## src/rtl/ldpc_cyclic_shifter.sv

```systemverilog
// Pipelined runtime-configurable cyclic shifter for QC-LDPC lift sizes up to MAXZ.
// A prep register masks the word to Z bits, folds a left rotate into a right rotate, and
// duplicates the word at offset Z. A log shifter then rotates it, LEVELS_PER_STAGE mux
// levels per register. All stages advance together on a single global enable.
module ldpc_cyclic_shifter #(
  parameter int unsigned MAXZ             = 81,
  parameter int unsigned LEVELS_PER_STAGE = 1,
  parameter int unsigned TAG_W            = 8
) (
  input  logic                      CLK,
  input  logic                      rst,
  input  logic                      in_valid,
  output logic                      in_ready,
  input  logic [MAXZ-1:0]           in_data,
  input  logic [$clog2(MAXZ+1)-1:0] z_val,
  input  logic [$clog2(MAXZ)-1:0]   shift_val,
  input  logic                      dir_left,
  input  logic [TAG_W-1:0]          in_tag,
  output logic                      out_valid,
  input  logic                      out_ready,
  output logic [MAXZ-1:0]           out_data,
  output logic [TAG_W-1:0]          out_tag,
  output logic                      out_err
);

  localparam int unsigned L  = $clog2(MAXZ);
  localparam int unsigned ZW = $clog2(MAXZ + 1);
  localparam int unsigned SW = L;
  localparam int unsigned NS = (L + LEVELS_PER_STAGE - 1) / LEVELS_PER_STAGE;
  localparam int unsigned DW = 2 * MAXZ;
  localparam int unsigned PW = NS * LEVELS_PER_STAGE;

  // Index 0 is the prep register; index NS of the valid/err/tag arrays is the output register.
  logic             vld_q  [NS+1];
  logic             vld_d  [NS+1];
  logic             err_q  [NS+1];
  logic             err_d  [NS+1];
  logic [TAG_W-1:0] tag_q  [NS+1];
  logic [TAG_W-1:0] tag_d  [NS+1];
  logic [DW-1:0]    dup_q  [NS];
  logic [DW-1:0]    dup_d  [NS];
  logic [SW-1:0]    sft_q  [NS];
  logic [SW-1:0]    sft_d  [NS];
  logic [MAXZ-1:0]  mask_q [NS];
  logic [MAXZ-1:0]  mask_d [NS];
  logic [MAXZ-1:0]  out_data_q, out_data_d;

  logic             en;
  logic [ZW-1:0]    shift_ext;
  logic             err_p;
  logic [MAXZ-1:0]  mask_p;
  logic [MAXZ-1:0]  m_p;

  // Apply the mux levels owned by stage group grp; level k shifts right by 2^k when s[k] is set.
  function automatic logic [DW-1:0] shift_levels(input logic [DW-1:0] d, input logic [SW-1:0] s,
                                                 input int unsigned grp);
    logic [PW-1:0] sx;
    logic [PW-1:0] bsel;
    logic [DW-1:0] r;
    sx = PW'(s);
    r  = d;
    for (int unsigned lv = 0; lv < LEVELS_PER_STAGE; lv++) begin
      bsel = sx >> (grp * LEVELS_PER_STAGE + lv);
      if (bsel[0]) r = r >> (1 << (grp * LEVELS_PER_STAGE + lv));
    end
    return r;
  endfunction

  assign out_valid = vld_q[NS];
  assign out_err   = err_q[NS];
  assign out_tag   = tag_q[NS];
  assign out_data  = out_data_q;
  // Stalls only when the output holds a beat nobody takes; combinational from out_ready.
  assign en        = !out_valid || out_ready;
  assign in_ready  = en;

  // Beat legality check and Z-masking of the incoming word.
  always_comb begin
    shift_ext = ZW'(shift_val);
    err_p     = (z_val == '0) || (z_val > ZW'(MAXZ)) || (shift_ext >= z_val);
    mask_p    = ~({MAXZ{1'b1}} << z_val);
    m_p       = in_data & mask_p;
  end

  // Next state for every pipeline register.
  always_comb begin
    vld_d[0]  = in_valid;
    err_d[0]  = in_valid && err_p;
    tag_d[0]  = in_valid ? in_tag : '0;
    mask_d[0] = '0;
    dup_d[0]  = '0;
    sft_d[0]  = '0;
    // Illegal beats and bubbles carry a zero word so they emerge as zero data.
    if (in_valid && !err_p) begin
      mask_d[0] = mask_p;
      dup_d[0]  = {{MAXZ{1'b0}}, m_p} | ({{MAXZ{1'b0}}, m_p} << z_val);
      sft_d[0]  = (dir_left && shift_val != '0) ? SW'(z_val - shift_ext) : shift_val;
    end
    for (int unsigned st = 1; st < NS; st++) begin
      dup_d[st]  = shift_levels(dup_q[st-1], sft_q[st-1], st - 1);
      sft_d[st]  = sft_q[st-1];
      mask_d[st] = mask_q[st-1];
    end
    for (int unsigned st = 1; st <= NS; st++) begin
      vld_d[st] = vld_q[st-1];
      err_d[st] = err_q[st-1];
      tag_d[st] = tag_q[st-1];
    end
    out_data_d = MAXZ'(shift_levels(dup_q[NS-1], sft_q[NS-1], NS - 1)) & mask_q[NS-1];
  end

  // Pipeline registers: synchronous clear, otherwise advance together on the global enable.
  always_ff @(posedge CLK) begin
    if (rst) begin
      for (int unsigned st = 0; st <= NS; st++) begin
        vld_q[st] <= 1'b0;
        err_q[st] <= 1'b0;
        tag_q[st] <= '0;
      end
      for (int unsigned st = 0; st < NS; st++) begin
        dup_q[st]  <= '0;
        sft_q[st]  <= '0;
        mask_q[st] <= '0;
      end
      out_data_q <= '0;
    end else if (en) begin
      for (int unsigned st = 0; st <= NS; st++) begin
        vld_q[st] <= vld_d[st];
        err_q[st] <= err_d[st];
        tag_q[st] <= tag_d[st];
      end
      for (int unsigned st = 0; st < NS; st++) begin
        dup_q[st]  <= dup_d[st];
        sft_q[st]  <= sft_d[st];
        mask_q[st] <= mask_d[st];
      end
      out_data_q <= out_data_d;
    end
  end

endmodule

```

## config.mk

```make
export PLATFORM = asap7
export DESIGN_NAME = ldpc_cyclic_shifter
export DESIGN_NICKNAME = d
export VERILOG_FILES = /design/src/rtl/ldpc_cyclic_shifter.sv
export SDC_FILE = /design/constraint.sdc
export NUM_CORES = 2
export LEC_CHECK = 0
export ABC_AREA = 1
export ABC_CLOCK_PERIOD_IN_PS = 1400
export BUFFER_PORTS_ARGS = -buffer_cell BUFx2_ASAP7_75t_R
export CAP_MARGIN = 20
export CORE_UTILIZATION = 65
export CORNER = WC
export DETAILED_ROUTE_END_ITERATION = 7
export PLACE_DENSITY = 0.84
export SYNTH_ARGS = -nofsm -noshare
export SYNTH_HDL_FRONTEND = slang
export SYNTH_SLANG_ARGS = --single-unit
```

## constraint.sdc

```tcl
# times in ps, capacitances in fF
create_clock -name CLK -period 1400 [get_ports CLK]
set_input_delay 140 -clock CLK [delete_from_list [all_inputs] [get_ports CLK]]
set_output_delay 140 -clock CLK [all_outputs]
set_load 0.5 [all_outputs]
```

# After elaboration in Yosys (flattened, before gate mapping)
# Memory sizes are Yosys's and may differ from the RTL's.
# Cells that the tools add are included.
[word_totals] latchBits=0 reg_bits=81 n_memories=6 wordCells=133 mem_bits_ro=0 ram_bits=1830
[op_classes] div=0 bitwise=49 n_reduce_logical=10 n_addsub=1 mul=0 shifts=2 eq_ne=0 n_lt_le_gt_ge=2 muxes=62
[mem_list] name="dup_q" words=7 width=162 read_ports=7 rd_clocked_by_memory_dff=0 write_ports=7 line="40" source="logic [DW-1:0] dup_q [NS];"
[mem_list] name="mask_q" words=7 width=81 read_ports=7 rd_clocked_by_memory_dff=0 write_ports=7 line="44" source="logic [MAXZ-1:0] mask_q [NS];"
[mem_list] name="tag_q" words=8 width=8 read_ports=8 rd_clocked_by_memory_dff=0 write_ports=8 line="38" source="logic [TAG_W-1:0] tag_q [NS+1];"
[mem_list] name="sft_q" words=7 width=7 read_ports=7 rd_clocked_by_memory_dff=0 write_ports=7 line="42" source="logic [SW-1:0] sft_q [NS];"
[mem_list] name="err_q" words=8 width=1 read_ports=8 rd_clocked_by_memory_dff=0 write_ports=8 line="36" source="logic err_q [NS+1];"
[mem_list] name="vld_q" words=8 width=1 read_ports=8 rd_clocked_by_memory_dff=0 write_ports=8 line="34" source="logic vld_q [NS+1];"
[ops] operator="two-way mux 162 bit" n=14
[ops] operator="two-way mux 81 bit" n=9
[ops] operator="bitwise AND 81 bit" n=2
[ops] operator="bitwise OR 81 x 162 -> 162 bit" n=1
[ops] operator="<< shifter 81 x 7 -> 162 bit" n=1
[ops] operator="NOT 81 bit" n=1
[ops] operator="<< shifter 81 x 7 -> 81 bit (first input constant)" n=1
[ops] operator="two-way mux 8 bit" n=9
[ops] operator="two-way mux 7 bit" n=9
[ops] operator="bitwise OR 1 bit" n=45
[ops] operator="two-way mux 1 bit" n=21
[ops] operator=">= comparator 7 bit" n=1
[ops] operator="greater-than comparator 7 bit (second input constant)" n=1
[ops] operator="logical NOT 7 bit" n=1
[ops] operator="nonzero test 7 bit" n=1
[ops] operator="subtractor 7 bit" n=1
[ops] operator="logical AND 1 bit" n=3
[ops] operator="logical OR 1 bit" n=3
[ops] operator="logical NOT 1 bit" n=2

# Logic depth before layout (Yosys ltp)
[logic_depth] ltp_word=7 ltp_mapped=19 mapped_depth_nobuf=15

# Worst setup path before layout
# No wires, ideal clock.
[synth_timing] kind="input port to flip-flop" startpoint="in z_val[1]" endpoint="mem dup_q[0][121] in the netlist's numbering" path_stages=19 arrival_ps=904.9 setup_slack_ps=465.2 n_path_buf=5 path_cell_list="BUFx6f > INVx1 > BUFx2 > BUFx2 > FAx1 > INVx1 > MAJx2 > MAJx2 > FAx1 > AOI221x1 > OR3x1 > NOR2x2 > NAND2x2 > INVx3 > AND3x1 > BUFx5 > BUFx6f > AOI22x1 > OAI21x1"
[synth_rtl] item="start, declared" line="15" source="input logic [$clog2(MAXZ+1)-1:0] z_val,"
[synth_rtl] item="end, declared" line="40"

==> results.tsv <==
stage	metric	value	unit
outcome	status	finished with violations	
outcome	violations	max-slew violations	
clocking	cts_buffers	95	
place	place_congestion	0.759	
cells_and_area	antenna_cells	0	
setup_path	cp.required	1502	ps
routing	vias	90281	
clocking	ctsHtreeMaxLevel	3	
sta	rsz0062_at_grt	false	
floorplanning	start_util	65.2	%
logic_synthesis	synthDistinctLibCells	38	
logic_synthesis	synth_common_cells	2022 x NAND2x1, 1873 x DFFHQNx1, 1844 x INVx1	
place	portBuffers	199	
floorplanning	core	0.00206	mm²
sta	min_period	1078	ps
logic_synthesis	yosys-top-cells-area	DFFHQNx1 41%, NAND2x1 13%, BUFx2 10%	
routing	drc	0	
floorplanning	ios	200	
place	dp_hpwl	24200	µm
logic_synthesis	synth_nets	11197	
grt	gr-max-usage-layer	M2	
sta	period_share	77.0	%
grt	grt_pass1_wl	46400	µm
clocking	clk_latency	143	ps
routing	wl	32500	µm
floorplanning	die_y	47.4	µm
cells_and_area	fin_util	62.9	%
setup_path	end_kind	register	
logic_synthesis	ys.flop_type	DFFHQNx1	
routing	dr.pass1.iters	6	
job	max-cap-violations	0	
clocking	cts_hold_buf	0	
logic_synthesis	synth_top_area_cell	DFFHQNx1	
grt	grt_use_total	16.5	%
logic_synthesis	ys_seq_area_share	40.7	%
logic_synthesis	syn_inst	11087	
grt	gr-usage-m2	39.4	%
grt	grt_use_m4	5.65	%
logic_synthesis	synthArstFlopShare	0	%
floorplanning	row_count	168	
clocking	cts_tree	built	
clocking	clockBufferDepth	3	
grt	grt_max_degree	139	
logic_synthesis	yosysTopAreaCellShare	40.7	%
sta	clock.fmax	928	MHz
cells_and_area	drive_gt1_share	7.00	%
setup_path	critical_path.max_fanout	33	
floorplanning	fp.dieW	47.4	µm
power	power.leakage	15300	nW
sta	final.setup.tns	0	ps
grt	grt_overflow	0	
clocking	clock-sinks	1873	
setup_path	path_class	input port to register	
power	vdd_ir_drop_max	0.00136	V
floorplanning	die-area	0.00225	mm²
clocking	clockRootBuffer	BUFx16f	
sta	clock_skew	16.6	ps
logic_synthesis	synth_warnings	1	
routing	drtIter0Drc	3545	
grt	grt_pass1_vias	76628	
setup_path	cp-start-kind	input port	
routing	ant_nets	0	
sta	slew_headroom	-6.19	%
clocking	cts_setup_buffers	0	
cells_and_area	syn_to_final_growth	-3.45	%
routing	wl_per_cell	3.22	µm
grt	use_m3	31.2	%
cells_and_area	final_nets	9694	
sta	setup_viol	0	
cells_and_area	final_cells	10082	
clocking	clkTransAtPathRegs	23	ps
power	power	2.63	mW
sta	report.final.slew_viol_count	38	
sta	final-hold-violation-count	0	
min_path	min_path_type	input port to register	
logic_synthesis	synth.most_common_cell	NAND2x1	
place	dp.cells	9908	
sta	tightest_slew	340	ps
clocking	post_cts_resized	0	
power	cellPowerDensity	2030	mW/mm²
routing	via_per_inst	8.95	
logic_synthesis	netlist_area	0.00134	mm²
logic_synthesis	synth.avg_cell_area	0.121	µm²
setup_path	critPathArrivalTime	1180	ps
logic_synthesis	synth_seq_cells	1873	
## logic make-up after synthesis
family	after synthesis	share of synthesized area, %
buf+inv	3753	16.5
fa+ha+maj	4	0.0500
simple gates	2548	17.0
xor+xnor	8	0.0956
flops	1873	40.7
compound gates	2901	25.7
## report_power, final
part / leakage [nW] / total [mW] / switching [mW] / internal (mW)
logic: 9350 / 0.226 / 0.146 / 0.0707
registers: 4740 / 1.31 / 0.0215 / 1.28
clock network: 1210 / 1.10 / 0.432 / 0.668
total: 15300 / 2.63 / 0.600 / 2.02
## registers in the layout, indices dropped and copies added (netlist names)
name	count
out_data	81
err_q	8
sft_q	28
mask_q	567
dup_q	1117
tag_q	64
vld_q	8
## metrics by stage
step           setup slack, ps  instance area, µm²  hold WS (ps)
2_1_floorplan              465                1340          75.8
6_report                   322                1300          36.1
3_3_place_gp               235                1240          79.7
3_5_place_dp               234                1240          79.3
4_1_cts                    378                1300          21.4
5_1_grt                    318                1300          25.3
## area by class of cell
type	count	area, µm²
fill	9514	764
multi-input combinational	5461	574
sequential	1873	546
inverter	1852	81.8
clock buffer	155	52.9
timing repair buffer	301	25.4
tap	421	12.3
clock inverter	19	2.76
## critical path, stage by stage
cell and delay [ps]:
BUFx5 64, INVx4 89, FAx1 70, INVx1 32, MAJx2 50, MAJx2 48, FAx1 50, AOI221x1 46
OR3x1 63, NOR2x2 25, NAND2x2 56, NOR2x2 116, INVx3 122, BUFx5 111, OAI21x1 40
## cell usage in the layout, fill, tap and decap left out, drive strengths merged, types with 60 or more instances in the layout
cell type  Yosys  routed
AND2          66      66
AO21         170     170
AO22         547     547
AO32        1133    1133
AOI21        372     372
BUF         1901     456
DFFHQN      1873    1873
INV         1852    1868
NAND2       2024    2024
NOR2         309     309
OAI21        498     498
OAI22         60      60
## layer usage
metal	vias to the layer above	wire (µm)
M7	-	120
M6	23	46
M5	57	1420
M4	823	5070
M3	8448	14900
M2	48369	10900
M1	32561	-
## path summary, 6_finish.rpt
| path | endpoint | slack (ps) | depth (start not counted) | start |
|---|---|---|---|---|
| min reg2reg | mask_q[3][39] | 79 | 1 | mask_q[2][39] |
| min | tag_q[0][4] | 36 | 2 | in_tag[4] |
| max reg2reg | dup_q[5][137] | 493 | 7 | vld_q[1][3] |
| max | dup_q[0][86] | 322 | 15 | z_val[1] |
Power figures use the tool's default switching activity.
